### config.mk
export PLATFORM = asap7
export DESIGN_NAME = edge_generator_flat
export DESIGN_NICKNAME = d
export VERILOG_FILES = /design/src/rtl/edge_generator_if.sv /design/src/rtl/edge_generator.sv /design/src/flat_wrapper.sv
export SDC_FILE = /design/constraint.sdc
export NUM_CORES = 1
export LEC_CHECK = 0
export BUFFER_PORTS_ARGS = -buffer_cell BUFx3_ASAP7_75t_R
export CAP_MARGIN = 30
export CORE_AREA = 1 1 5.1 5.3
export CORNER = WC
export DETAILED_ROUTE_END_ITERATION = 10
export DIE_AREA = 0 0 6.1 6.3
export GPL_ROUTABILITY_DRIVEN = 0
export GPL_TIMING_DRIVEN = 0
export PLACE_DENSITY = 0.57
export SLEW_MARGIN = 10
export SYNTH_ARGS = -nofsm -noshare
export SYNTH_HDL_FRONTEND = slang
export SYNTH_SLANG_ARGS = --single-unit
### constraint.sdc
# times in ps, capacitances in fF
create_clock -name clk -period 355 [get_ports clk]
set_input_delay 0 -clock clk [delete_from_list [all_inputs] [get_ports clk]]
set_output_delay 0 -clock clk [all_outputs]
set_load 1 [all_outputs]
### src/rtl/edge_generator_if.sv
// Request/level bundle for edge_generator: the requester drives rise/fall pulses,
// the generator returns the level plus busy and drop status, one bit per lane.
`timescale 1ns/1ps
interface edge_generator_if #(
  parameter int WIDTH = 1
);
  logic [WIDTH-1:0] pos_req;
  logic [WIDTH-1:0] neg_req;
  logic [WIDTH-1:0] signal;
  logic [WIDTH-1:0] busy;
  logic [WIDTH-1:0] drop;

  modport master (
    output pos_req,
    output neg_req,
    input  signal,
    input  busy,
    input  drop
  );

  modport slave (
    input  pos_req,
    input  neg_req,
    output signal,
    output busy,
    output drop
  );
endinterface

### src/rtl/edge_generator.sv
// Per-lane request-driven level generator: each accepted rise/fall request toggles a
// registered level, which then holds for MIN_HOLD cycles with room for one queued request.
`timescale 1ns/1ps
module edge_generator #(
  parameter int WIDTH      = 1,
  parameter int MIN_HOLD   = 4,
  parameter bit INIT_LEVEL = 1'b0
) (
  input logic             clk,
  input logic             rst,
  edge_generator_if.slave bus
);

  localparam int CW = (MIN_HOLD > 1) ? $clog2(MIN_HOLD) : 1;
  localparam logic [CW-1:0] HOLD_LOAD = CW'(MIN_HOLD - 1);

  logic [WIDTH-1:0] sig_q, sig_d;
  logic [WIDTH-1:0] pend_vld_q, pend_vld_d;
  logic [WIDTH-1:0] pend_lvl_q, pend_lvl_d;
  logic [WIDTH-1:0] drop_q, drop_d;
  logic [WIDTH-1:0] busy_c;
  logic [WIDTH-1:0] req_vld, req_lvl, conflict;
  logic [CW-1:0]    cnt_q [WIDTH];
  logic [CW-1:0]    cnt_d [WIDTH];

  assign req_vld  = bus.pos_req ^ bus.neg_req;
  assign req_lvl  = bus.pos_req;
  assign conflict = bus.pos_req & bus.neg_req;

  // With the hold expired a fresh request beats the queued one; during the hold
  // the newest request simply replaces whatever is queued.
  always_comb begin
    sig_d      = sig_q;
    pend_vld_d = pend_vld_q;
    pend_lvl_d = pend_lvl_q;
    drop_d     = conflict;
    busy_c     = '0;
    for (int i = 0; i < WIDTH; i++) begin
      cnt_d[i]  = cnt_q[i];
      busy_c[i] = (cnt_q[i] != '0) | pend_vld_q[i];
      if (cnt_q[i] == '0) begin
        pend_vld_d[i] = 1'b0;
        if (req_vld[i] && pend_vld_q[i] && (pend_lvl_q[i] != req_lvl[i]))
          drop_d[i] = 1'b1;
        if ((req_vld[i] && (req_lvl[i] != sig_q[i])) ||
            (!req_vld[i] && pend_vld_q[i] && (pend_lvl_q[i] != sig_q[i]))) begin
          sig_d[i] = ~sig_q[i];
          cnt_d[i] = HOLD_LOAD;
        end
      end else begin
        cnt_d[i] = cnt_q[i] - CW'(1);
        if (req_vld[i]) begin
          pend_vld_d[i] = 1'b1;
          pend_lvl_d[i] = req_lvl[i];
          if (pend_vld_q[i] && (pend_lvl_q[i] != req_lvl[i]))
            drop_d[i] = 1'b1;
        end
      end
    end
  end

  always_ff @(posedge clk or posedge rst) begin
    if (rst) begin
      sig_q      <= {WIDTH{INIT_LEVEL}};
      pend_vld_q <= '0;
      pend_lvl_q <= '0;
      drop_q     <= '0;
      for (int i = 0; i < WIDTH; i++) cnt_q[i] <= '0;
    end else begin
      sig_q      <= sig_d;
      pend_vld_q <= pend_vld_d;
      pend_lvl_q <= pend_lvl_d;
      drop_q     <= drop_d;
      for (int i = 0; i < WIDTH; i++) cnt_q[i] <= cnt_d[i];
    end
  end

  assign bus.signal = sig_q;
  assign bus.busy   = busy_c;
  assign bus.drop   = drop_q;

endmodule

### src/flat_wrapper.sv
// flat-port wrapper written by rule: the top's interface ports become plain ports
module edge_generator_flat 
#(
  parameter int WIDTH      = 1,
  parameter int MIN_HOLD   = 4,
  parameter bit INIT_LEVEL = 1'b0
)
  (clk, rst, bus_pos_req, bus_neg_req, bus_signal, bus_busy, bus_drop);
  edge_generator_if #(.WIDTH(WIDTH)) bus_i ();
  input logic clk;
  input logic rst;
  input wire logic [$bits(bus_i.pos_req)-1:0] bus_pos_req;
  input wire logic [$bits(bus_i.neg_req)-1:0] bus_neg_req;
  output wire logic [$bits(bus_i.signal)-1:0] bus_signal;
  output wire logic [$bits(bus_i.busy)-1:0] bus_busy;
  output wire logic [$bits(bus_i.drop)-1:0] bus_drop;
  assign bus_i.pos_req = bus_pos_req;
  assign bus_i.neg_req = bus_neg_req;
  assign bus_signal = bus_i.signal;
  assign bus_busy = bus_i.busy;
  assign bus_drop = bus_i.drop;
  edge_generator #(.WIDTH(WIDTH), .MIN_HOLD(MIN_HOLD), .INIT_LEVEL(INIT_LEVEL)) u_core (.clk(clk), .rst(rst), .bus(bus_i));
endmodule
**After elaboration in Yosys (flattened, before gate mapping)**

Cells that the tools add are included.

- Flip-flop bits (word level): 6

- Reduce and logical (&&, ||, !) cells: 13
- Equality and inequality tests: 4
- Bitwise logic cells: 5
- Muxes and demuxes: 8
- Add/sub/neg operators: 1

Operators with widths:

| operator | count |
|---|---|
| $logic_and 1x1->1 | 6 |
| $mux 1 | 6 |
| $mux 2 | 2 |
| $reduce_and 2->1 | 2 |
| $reduce_bool 2->1 | 2 |
| $ne 1x1->1 | 3 |
| $logic_not 2->1 | 1 |
| $ne 2x2->1 const B | 1 |
| $not 1->1 | 2 |
| $sub 2x1->2 const B | 1 |
| $and 1x1->1 | 1 |
| $logic_not 1->1 | 1 |
| $logic_or 1x1->1 | 1 |
| $or 1x1->1 | 1 |
| $xor 1x1->1 | 1 |

**Longest topological paths before layout**

Gate-level depths: netlist of run 1.

- Depth in word-level cells: 7
- Depth in mapped cells: 5

**Least setup slack after synthesis of run 1**

No wires, ideal clock.

- Kind: register -> register
- From: register u_core.pend_lvl_q
- To: register u_core.cnt_q[0] in the netlist's numbering
- Data required time: 322.5 ps
- Setup slack: 26.9 ps
- Arrival time: 295.7 ps
- Stages on the path, launching flop included: 6
- Cells stage by stage: DFFASRHQNx1 OR2x6 OA211x2 NAND2x1 OA211x2 BUFx6f

- Cells in the longest elaborated chain, start to end: 4

Ends and longest elaborated chain:

| what | line | source |
|---|---|---|
| start: declaration | edge_generator.sv:19 | `logic [WIDTH-1:0] pend_lvl_q, pend_lvl_d;` |
| start signal: assignment | edge_generator.sv:72 | `pend_lvl_q <= pend_lvl_d;` |
| $ne 1x1->1 | edge_generator.sv:46 | `(!req_vld[i] && pend_vld_q[i] && (pend_lvl_q[i] != sig_q[i]))) begin` |
| $logic_and 1x1->1 | edge_generator.sv:46 |  |
| $logic_or 1x1->1 | edge_generator.sv:45 | `if ((req_vld[i] && (req_lvl[i] != sig_q[i])) \|\|` |
| $ne 2x2->1 (no source line) | n/a |  |
| end: declaration | edge_generator.sv:23 | `logic [CW-1:0] cnt_q [WIDTH];` |

Every way passes these cells.
A chain may end at the register's enable or synchronous reset.

**Worst setup path in the final report of run 1**

- From: register u_core.pend_lvl_q
- To: register u_core.cnt_q[1] in the netlist's numbering

The elaborated chain is that of the path after synthesis.

==> flow_metrics.env, run 1 <==
export IMPL_reg2reg_from="u_core.pend_lvl_q"
export IMPL_ctsHtreeMaxLevel=1
export IMPL_status="finished clean"
export IMPL_cp_cell_sequence="OR2x6, OA211x2, NAND2x1, OA211x2, BUFx6f"
export IMPL_placed_cell_area_um2=7.261
export IMPL_final_cell_mix="BUFx2 (8), INVx1 (7), DFFASRHQNx1 (6), TIEHIx1 (6), BUFx3 (5)"
export IMPL_num_nets_final=64
export IMPL_fp_coreArea_um2=16.40
export IMPL_p_leak_nw=69.79
export IMPL_timing_final_crit_share=0.9708
export IMPL_skew_ps=2.489
export IMPL_hold_viol=0
export IMPL_start_util=0.3493
export IMPL_dr_pass1_iters=1
export IMPL_grtUsagem3=0.04719
export IMPL_io_buffers=5
export IMPL_antenna_cells=0
export IMPL_cp_common_cell="OA211x2"
export IMPL_drive_above_1_share=0.5000
export IMPL_path_clk_slew_ps=18
export IMPL_io_pins=7
export IMPL_die_area_um2=38.43
export IMPL_ys_ff_latch=6
export IMPL_p_total_w=0.0001121
export IMPL_seqCellArea_um2=2.274
export IMPL_routed_wl_um=81
export IMPL_gr_total_overflow=0
export IMPL_synth_warnings=1
export IMPL_end_kind="register"
export IMPL_clk_path_buf_depth=2
export IMPL_cap_violations=0
export IMPL_path_max_fanout=5
export IMPL_cp_slowest_cell="DFFASRHQNx1"
export IMPL_ys_types=16
export IMPL_grt_pass1_vias=347
export IMPL_cts_resized=0
export IMPL_clk_latency_ps=51
export IMPL_worst_slew_pin_transition_ps=81.70
export IMPL_area_delta_synth_final_pct=36.89
export IMPL_cp_arrival_ps=366
export IMPL_numClockSinks=6
export IMPL_fmax_mhz=2902
export IMPL_powerDensity_nw_per_um2=14300
export IMPL_path_class="reg -> reg"
export IMPL_ys_seq_area_frac=0.3969
export IMPL_fp_dieH_um=6.300
export IMPL_setup_violations=0
export IMPL_first_iter_violations=0
export IMPL_cts_hold_buf=5
export IMPL_syn_inst=40
export IMPL_required_ps=376
export IMPL_slew_headroom=0.7447
export IMPL_worstRegToRegCells=5
export IMPL_hpwl_um=66.50
export IMPL_r2r_end="u_core.cnt_q[1]"
export IMPL_drv_slew=0
export IMPL_syn_area_um2=5.730
export IMPL_postCtsSetupBuffers=0
export IMPL_ant_nets=0
export IMPL_cp_start_kind="register"
export IMPL_fin_tns_setup_ps=0
export IMPL_track_usage=0.02947
export IMPL_regToRegSetupSlack_ps=10
export IMPL_grt_util_m4=0.009174
export IMPL_grtUsagem2=0.05986
export IMPL_cts_tree="built"
export IMPL_multi_input_area_um2=2.668
export IMPL_wl_per_cell_um=0.9205
export IMPL_grt_pass1_wl_um=133
export IMPL_final_cell_area_um2=7.844
export IMPL_num_vias=379
export IMPL_final_util=0.4782
export IMPL_drc=0
export IMPL_syn_area_per_cell_um2=0.1433
export IMPL_grt_busiest_layer="M2"
export IMPL_fill_cells=94
export IMPL_cpPeakStageDelay_ps=117
export IMPL_viasPerCell=4.307
export IMPL_final_common_cell="BUFx2"
export IMPL_numCtsBuffers=3
export IMPL_die_w_um=6.100
export IMPL_root_buffer="BUFx2"
export IMPL_period_needed_ps=344.6
export IMPL_hold_class="in -> async"
export IMPL_ir_drop_uv=2907
export IMPL_grt_max_degree=10
export IMPL_grt_setup_unrepaired="no"
export IMPL_rows=15
-- area by class of cell --
type / count / share of cell area
buffer: 3 / 0.05576
clock buffer: 3 / 0.02788
inverter: 7 / 0.03903
multi-input combinational: 23 / 0.3401
sequential: 6 / 0.2900
tap: 30 / 0.1115
tie: 6 / 0.03346
timing repair buffer: 10 / 0.1022
-- routing by layer --
metal  vias up  wire, um  share of wire
M4           4         6          0.074
M2         202        33           0.41
M3          14        36           0.44
M6           0         0              0
M7           -         0              0
M5           0         5          0.062
M1         159         -              -
-- where the power goes --
| part | internal (W) | switching [W] | leakage [nW] |
|---|---|---|---|
| Sequential | 0.0000268 | 0.00000941 | 14.1 |
| Combinational | 0.0000423 | 0.0000220 | 52.9 |
| Clock | 0.00000664 | 0.00000490 | 2.83 |
-- sequential cells by signal (all words and copies together) (netlist names) --
register           cells
u_core.cnt_q           2
u_core.bus.drop        1
u_core.bus.signal      1
u_core.pend_lvl_q      1
u_core.pend_vld_q      1
-- how the worst max path moves through the flow --
stage,from,to
after detailed placement,u_core.pend_lvl_q,u_core.cnt_q[1]
final,u_core.pend_lvl_q,u_core.cnt_q[1]
after global placement,u_core.pend_lvl_q,u_core.cnt_q[0]
after CTS,u_core.pend_lvl_q,u_core.cnt_q[1]
after global routing,u_core.pend_lvl_q,u_core.cnt_q[0]
after floorplan,u_core.pend_lvl_q,u_core.cnt_q[0]
-- cell usage after synthesis (all sizes together) --
cell type | number | area (um^2)
AND2 | 2 | 0.1750
AO21 | 4 | 0.3499
AO22 | 1 | 0.1312
AO31 | 1 | 0.2333
AOI21 | 2 | 0.2333
BUF | 3 | 0.4374
DFFASRHQN | 6 | 2.274
INV | 7 | 0.3062
MAJ | 1 | 0.1312
NAND2 | 3 | 0.2624
OA21 | 3 | 0.3062
OA211 | 3 | 0.3499
OR2 | 1 | 0.1750
TIEHI | 1 | 0.04374
XNOR2 | 1 | 0.1604
XOR2 | 1 | 0.1604
-- critical path: cells and delay by family (launching register included) --
family / cells / cell delay (ps)
and+or+nand+nor: 2 / 79
AOI/OAI and AO/OA: 2 / 94
buffers and inverters: 1 / 23
DFF: 1 / 117
-- stage by stage --
stage	instances	setup slack (ps)	hold WS (ps)
2_1_floorplan	45	26.88	-8.998
3_3_place_gp	80	18.13	20.25
3_5_place_dp	80	15.22	19.74
4_1_cts	88	10.89	14.13
5_1_grt	88	2.767	14.39
6_report	88	10.36	14.31
-- cell families (layout without fill, tap and decap cells) --
kind of cell / after synthesis / after routing / share of synthesized area
other: 1 / 6 / 0.007634
XOR/XNOR: 2 / 2 / 0.05598
adder cells (fa/ha/maj): 1 / 1 / 0.02290
AO/OA/AOI/OAI: 14 / 14 / 0.2799
flip-flops: 6 / 6 / 0.3969
buffers and inverters: 10 / 23 / 0.1298
AND/OR/NAND/NOR: 6 / 6 / 0.1069
Note: power is estimated with default switching activity, not from simulation.
==> inputs of run 2 (changes only) <==
--- a/config.mk
+++ b/config.mk
@@ -5,12 +5,11 @@
 export SDC_FILE = /design/constraint.sdc
 export NUM_CORES = 1
 export LEC_CHECK = 0
-export BUFFER_PORTS_ARGS = -buffer_cell BUFx3_ASAP7_75t_R
+export BUFFER_PORTS_ARGS = -buffer_cell BUFx2_ASAP7_75t_R
 export CAP_MARGIN = 30
-export CORE_AREA = 1 1 5.1 5.3
+export CORE_UTILIZATION = 35
 export CORNER = WC
 export DETAILED_ROUTE_END_ITERATION = 10
-export DIE_AREA = 0 0 6.1 6.3
 export GPL_ROUTABILITY_DRIVEN = 0
 export GPL_TIMING_DRIVEN = 0
 export PLACE_DENSITY = 0.57
==> flow_metrics.env, run 2 (same netlist as run 1, synthesis figures left out) <==
export IMPL_status="finished clean"
export IMPL_placed_cell_area_um2=7.130
export IMPL_reg2reg_from="u_core.pend_lvl_q"
export IMPL_fp_dieH_um=6.046
export IMPL_numCtsBuffers=3
export IMPL_gr_total_overflow=0
export IMPL_fin_cells=86
export IMPL_io_buffers=5
export IMPL_hpwl_um=70.70
export IMPL_cp_start_kind="register"
export IMPL_area_delta_synth_final_pct=34.60
export IMPL_cts_resized=0
export IMPL_fp_coreArea_um2=15.10
export IMPL_antenna_cells=0
export IMPL_num_vias=393
export IMPL_dpl_cell_count=78
export IMPL_die_w_um=6.046
export IMPL_path_class="reg -> reg"
export IMPL_track_usage=0.03486
export IMPL_clk_path_buf_depth=2
export IMPL_cap_violations=0
export IMPL_viasPerCell=4.570
export IMPL_skew_ps=2.304
export IMPL_cp_slowest_cell="DFFASRHQNx1"
export IMPL_start_util=0.3793
export IMPL_timing_final_crit_share=0.9547
export IMPL_path_max_fanout=5
export IMPL_slew_headroom=0.7407
export IMPL_die_area_um2=36.55
export IMPL_required_ps=378
export IMPL_numClockSinks=6
export IMPL_powerDensity_nw_per_um2=14350
export IMPL_ant_nets=0
export IMPL_io_pins=7
export IMPL_num_nets_final=64
export IMPL_postCtsSetupBuffers=0
export IMPL_final_cell_area_um2=7.713
export IMPL_p_leak_nw=67.30
export IMPL_end_kind="register"
export IMPL_first_iter_violations=0
export IMPL_dr_pass1_iters=1
export IMPL_grt_setup_unrepaired="no"
export IMPL_largest_reg_flops=2
export IMPL_ctsHtreeMaxLevel=1
export IMPL_fmax_mhz=2951
export IMPL_cp_arrival_ps=362
export IMPL_startpoint="u_core.pend_lvl_q"
export IMPL_worst_slew_pin_transition_ps=82.99
export IMPL_clk_latency_ps=52
export IMPL_routed_wl_um=85
export IMPL_drc=0
export IMPL_grt_max_degree=10
export IMPL_period_needed_ps=338.9
export IMPL_final_common_cell="BUFx2"
export IMPL_grt_pass1_vias=380
export IMPL_drv_slew=0
export IMPL_ir_drop_uv=2977
export IMPL_cp_common_cell="OA211x2"
export IMPL_grt_pass1_wl_um=145
export IMPL_top_register="u_core.cnt_q"
export IMPL_cp_cell_sequence="OR2x6, OA211x2, NAND2x1, OA211x2, BUFx6f"
export IMPL_root_buffer="BUFx2"
export IMPL_setup_violations=0
export IMPL_rows=14
export IMPL_wl_per_cell_um=0.9884
export IMPL_hold_viol=0
export IMPL_cts_tree="built"
export IMPL_hold_path_startpoint="bus_neg_req"
export IMPL_cts_hold_buf=5
export IMPL_path_clk_slew_ps=19
export IMPL_final_cell_mix="BUFx2 (13), INVx1 (7), DFFASRHQNx1 (6), TIEHIx1 (6), AO21x1 (4)"
export IMPL_hold_class="in -> reg"
export IMPL_cpPeakStageDelay_ps=116
export IMPL_fin_tns_setup_ps=0
export IMPL_drive_above_1_share=0.5000
[run 2: changes by cell type in the layout (fill, tap and decap cells not counted)]
cell / before / now
BUFx2: 8 / 13
BUFx3: 5 / 0
[run 2: path summary, 6_finish.rpt]
path | end | slack, ps | cells past startpoint
worst max register to register | u_core.cnt_q[0] | 16 | 5
worst max-delay path | u_core.cnt_q[0] | 16 | 5
worst min-delay path | u_core.pend_lvl_q | 15 | 4
max in group asynchronous | u_core.bus.signal | 314 | 4
worst min register to register | u_core.bus.signal | 118 | 2
min in group asynchronous | u_core.bus.drop | 16 | 4
[run 2: where the power goes]
part | internal [W] | total (W) | leakage (nW) | switching, W
Combinational | 0.0000409 | 0.0000629 | 50.4 | 0.0000219
Clock | 0.00000666 | 0.0000121 | 2.83 | 0.00000542
Sequential | 0.0000268 | 0.0000357 | 14.1 | 0.00000892
Total | 0.0000744 | 0.000111 | 67.3 | 0.0000363
[run 2: routing by layer]
| metal | global-route usage | vias up | wire length [um] |
|---|---|---|---|
| M3 | 0.05941 | 16 | 40 |
| M4 | 0.01909 | 5 | 7 |
| M6 | 0 | 0 | 0 |
| M7 | 0 | - | 0 |
| M5 | 0.02822 | 0 | 4 |
| M2 | 0.06752 | 213 | 32 |
| M1 | - | 159 | - |
[run 2: cell type report]
class                           instances  area, um^2
Buffer                                  3      0.4374
Clock buffer                            3      0.2187
Fill cell                              88       7.392
Inverter                                7      0.3062
Multi-Input combinational cell         23       2.668
Sequential cell                         6       2.274
Tap cell                               28      0.8165
Tie cell                                6      0.2624
Timing Repair Buffer                   10      0.7290
[run 2: stage by stage]
step / util / hold slack [ps] / worst slack, ps / power (W)
after detailed placement: 0.4720 / 25.51 / 20.03 / 0.00009816
after floorplan: - / -8.998 / 26.88 / 0.00008944
final: 0.5106 / 15.25 / 16.08 / 0.0001107
after CTS: 0.5106 / 14.32 / 16.40 / 0.0001119
after global placement: 0.4720 / 23.82 / 22.98 / 0.00009719
after global routing: 0.5106 / 14.58 / 9.149 / 0.0001156
[run 2: critical path, delay by kind of cell (launching register included)]
| family | cells | cell delay (ps) |
|---|---|---|
| buffers and inverters | 1 | 23 |
| and+or+nand+nor | 2 | 77 |
| AOI/OAI and AO/OA | 2 | 93 |
| DFF | 1 | 116 |
==> inputs of run 3 (changes only) <==
--- a/config.mk
+++ b/config.mk
@@ -5,6 +5,8 @@
 export SDC_FILE = /design/constraint.sdc
 export NUM_CORES = 1
 export LEC_CHECK = 0
+export ABC_AREA = 1
+export ABC_CLOCK_PERIOD_IN_PS = 310
 export BUFFER_PORTS_ARGS = -buffer_cell BUFx2_ASAP7_75t_R
 export CAP_MARGIN = 30
 export CORE_UTILIZATION = 35
@@ -12,7 +14,7 @@
 export DETAILED_ROUTE_END_ITERATION = 10
 export GPL_ROUTABILITY_DRIVEN = 0
 export GPL_TIMING_DRIVEN = 0
-export PLACE_DENSITY = 0.57
+export PLACE_DENSITY = 0.59
 export SLEW_MARGIN = 10
 export SYNTH_ARGS = -nofsm -noshare
 export SYNTH_HDL_FRONTEND = slang
==> constraint.sdc (replaced) <==
# times in ps, capacitances in fF
create_clock -name clk -period 310 [get_ports clk]
set_input_delay 0 -clock clk [delete_from_list [all_inputs] [get_ports clk]]
set_output_delay 0 -clock clk [all_outputs]
set_load 1 [all_outputs]
==> flow_metrics.env, run 3 <==
export IMPL_synth_area_top_cells="DFFASRHQNx1 (36%), OAI21x1 (11%), AOI21x1 (7.4%)"
export IMPL_start_util=0.3692
export IMPL_timing_final_crit_share=0.9512
export IMPL_fin_cells=92
export IMPL_fin_tns_setup_ps=0
export IMPL_track_usage=0.03865
export IMPL_ctsHtreeMaxLevel=1
export IMPL_route_m4_wl_um=7
export IMPL_syn_area_per_cell_um2=0.1400
export IMPL_wl_per_cell_um=1.022
export IMPL_holdWs_ps=12.80
export IMPL_synth_comb_area_leader="compound AO/OA/AOI/OAI gates"
export IMPL_grt_setup_unrepaired="no"
export IMPL_place_ws_ps=6.221
export IMPL_hold_viol=0
export IMPL_cts_tree="built"
export IMPL_cap_violations=0
export IMPL_ys_types=19
export IMPL_fp_dieH_um=6.242
export IMPL_slew_headroom=0.7241
export IMPL_end_kind="register"
export IMPL_synthSimpleGateAreaFrac=0.2106
export IMPL_postCtsSetupBuffers=0
export IMPL_path_class="reg -> reg"
export IMPL_p_leak_nw=68.72
export IMPL_synthAdderAreaFrac=0
export IMPL_dr_pass1_iters=2
export IMPL_syn_area_um2=6.299
export IMPL_numCtsBuffers=3
export IMPL_grt_pass1_vias=419
export IMPL_path_clk_slew_ps=18
export IMPL_final_common_cell="BUFx2"
export IMPL_viasPerCell=4.424
export IMPL_cp_start_kind="register"
export IMPL_status="finished clean"
export IMPL_num_vias=407
export IMPL_fin_ws_ps=15.12
export IMPL_area_delta_synth_final_pct=31.70
export IMPL_ys_seq_area_frac=0.3611
export IMPL_synth_ff_type="DFFASRHQNx1"
export IMPL_clk_latency_ps=52
export IMPL_io_buffers=6
export IMPL_drt_m2_wl_um=38
export IMPL_grt_max_degree=7
export IMPL_gr_total_overflow=0
export IMPL_die_area_um2=38.96
export IMPL_synth_compound_area_frac=0.2685
export IMPL_powerDensity_nw_per_um2=16310
export IMPL_required_ps=333
export IMPL_grt_pass1_wl_um=172
export IMPL_antenna_cells=0
export IMPL_top_register="u_core.cnt_q"
export IMPL_synth_cells_most_frequent="DFFASRHQNx1 (6), OAI21x1 (6), INVx1 (5), NAND2x1 (5), AOI21x1 (4)"
export IMPL_fmax_mhz=3391
export IMPL_period_needed_ps=294.9
export IMPL_rows=15
export IMPL_synth_warnings=1
export IMPL_ir_drop_uv=3519
export IMPL_cpPeakStageDelay_ps=103
export IMPL_dr_wl_m3_um=43
export IMPL_hpwl_um=80.40
export IMPL_clk_path_buf_depth=2
export IMPL_worst_slew_pin_transition_ps=88.30
export IMPL_setup_violations=0
export IMPL_fp_coreArea_um2=17.06
export IMPL_num_nets_final=68
export IMPL_root_buffer="BUFx2"
export IMPL_largest_reg_flops=2
export IMPL_drc=0
export IMPL_path_max_fanout=6
export IMPL_ys_ff_latch=6
export IMPL_hold_class="in -> reg"
export IMPL_synth_xor_area_frac=0.02546
export IMPL_cp_cell_sequence="BUFx12f, OAI21x1, NAND2x1, OAI21x1, NAND3x1, NAND2x2"
export IMPL_die_w_um=6.242
export IMPL_async_reset_ff_frac=1.000
export IMPL_drv_slew=0
export IMPL_cp_common_cell="OAI21x1"
export IMPL_ant_nets=0
export IMPL_drive_above_1_share=0.3871
export IMPL_numClockSinks=6
export IMPL_routed_wl_um=94
export IMPL_syn_inst=45
export IMPL_final_cell_mix="BUFx2 (12), OAI21x1 (6), DFFASRHQNx1 (6), TIEHIx1 (6), NAND2x1 (5)"
export IMPL_first_iter_violations=2
export IMPL_fill_cells=92
export IMPL_synth_top_area_frac=0.3611
export IMPL_skew_ps=2.919
export IMPL_io_pins=7
export IMPL_cp_arrival_ps=318
export IMPL_synth_top_area_cell="DFFASRHQNx1"
export IMPL_cp_slowest_cell="DFFASRHQNx1"
export IMPL_dpl_cell_count=86
## run 3: changes by cell type in the layout (fill, tap and decap cells not counted), sizes merged, moves of 2 or more
cell   change
AOI21      +2
AO21       -2
BUF        -3
OAI21      +6
OA211      -3
NOR2       +3
NAND2      +4
## run 3: layout make-up
| type | count | area [um^2] | area share |
|---|---|---|---|
| inverter | 8 | 0.5686 | 0.06854 |
| multi-input combinational | 29 | 3.178 | 0.3831 |
| timing repair buffer | 9 | 0.6561 | 0.07909 |
| tie | 6 | 0.2624 | 0.03163 |
| tap | 30 | 0.8748 | 0.1054 |
| clock buffer | 3 | 0.2187 | 0.02636 |
| sequential | 6 | 2.274 | 0.2742 |
| buffer | 1 | 0.2624 | 0.03163 |
## run 3: cell families after synthesis
logic type | Yosys count
AO/OA/AOI/OAI | 15
AND/OR/NAND/NOR | 13
buffers and inverters | 9
flip-flops | 6
XOR/XNOR | 1
other | 1
## run 3: power breakdown
group | switching, W | internal (W) | total, W
Combinational | 0.0000453 | 0.0000366 | 0.0000819
Sequential | 0.00000951 | 0.0000305 | 0.0000400
Clock | 0.00000573 | 0.00000761 | 0.0000133
Total | 0.0000605 | 0.0000747 | 0.000135
## run 3: critical path, delay by kind of cell (launching register included)
kind,cells,cell delay (ps)
AO/OA/AOI/OAI,2,50
AND/OR/NAND/NOR,3,67
buffers and inverters,1,43
flip-flops,1,103
## run 3: worst paths after layout
kind	cells past startpoint	start	endpoint	slack, ps
setup / recovery	6	u_core.bus.signal	u_core.bus.signal	15
hold / removal	3	bus_pos_req	u_core.bus.drop	13
setup reg to reg	6	u_core.bus.signal	u_core.bus.signal	15
hold reg to reg	1	u_core.cnt_q[0]	u_core.cnt_q[0]	107
max in group asynchronous	4	rst	u_core.pend_vld_q	271
min in group asynchronous	4	rst	u_core.cnt_q[0]	16
## run 3: per-stage QoR
step	utilization	power, W	instance area, um^2
2_1_floorplan	-	0.0001102	6.517
3_3_place_gp	0.4590	0.0001211	7.829
3_5_place_dp	0.4590	0.0001218	7.829
4_1_cts	0.4846	0.0001357	8.267
5_1_grt	0.4863	0.0001415	8.296
6_report	0.4863	0.0001353	8.296
## run 3: timing repair
item                                    4_1_cts  5_1_grt
endpoints found under the setup margin        0        1
hold buffers                                  3        0
resized for setup                             0        2
hold endpoints to repair                      7        0
## run 3: routing by layer
metal / share of wire / track usage
M7: 0 / 0
M6: 0 / 0
M5: 0.053 / 0.03207
M4: 0.074 / 0.01390
M3: 0.46 / 0.06903
M2: 0.40 / 0.07798
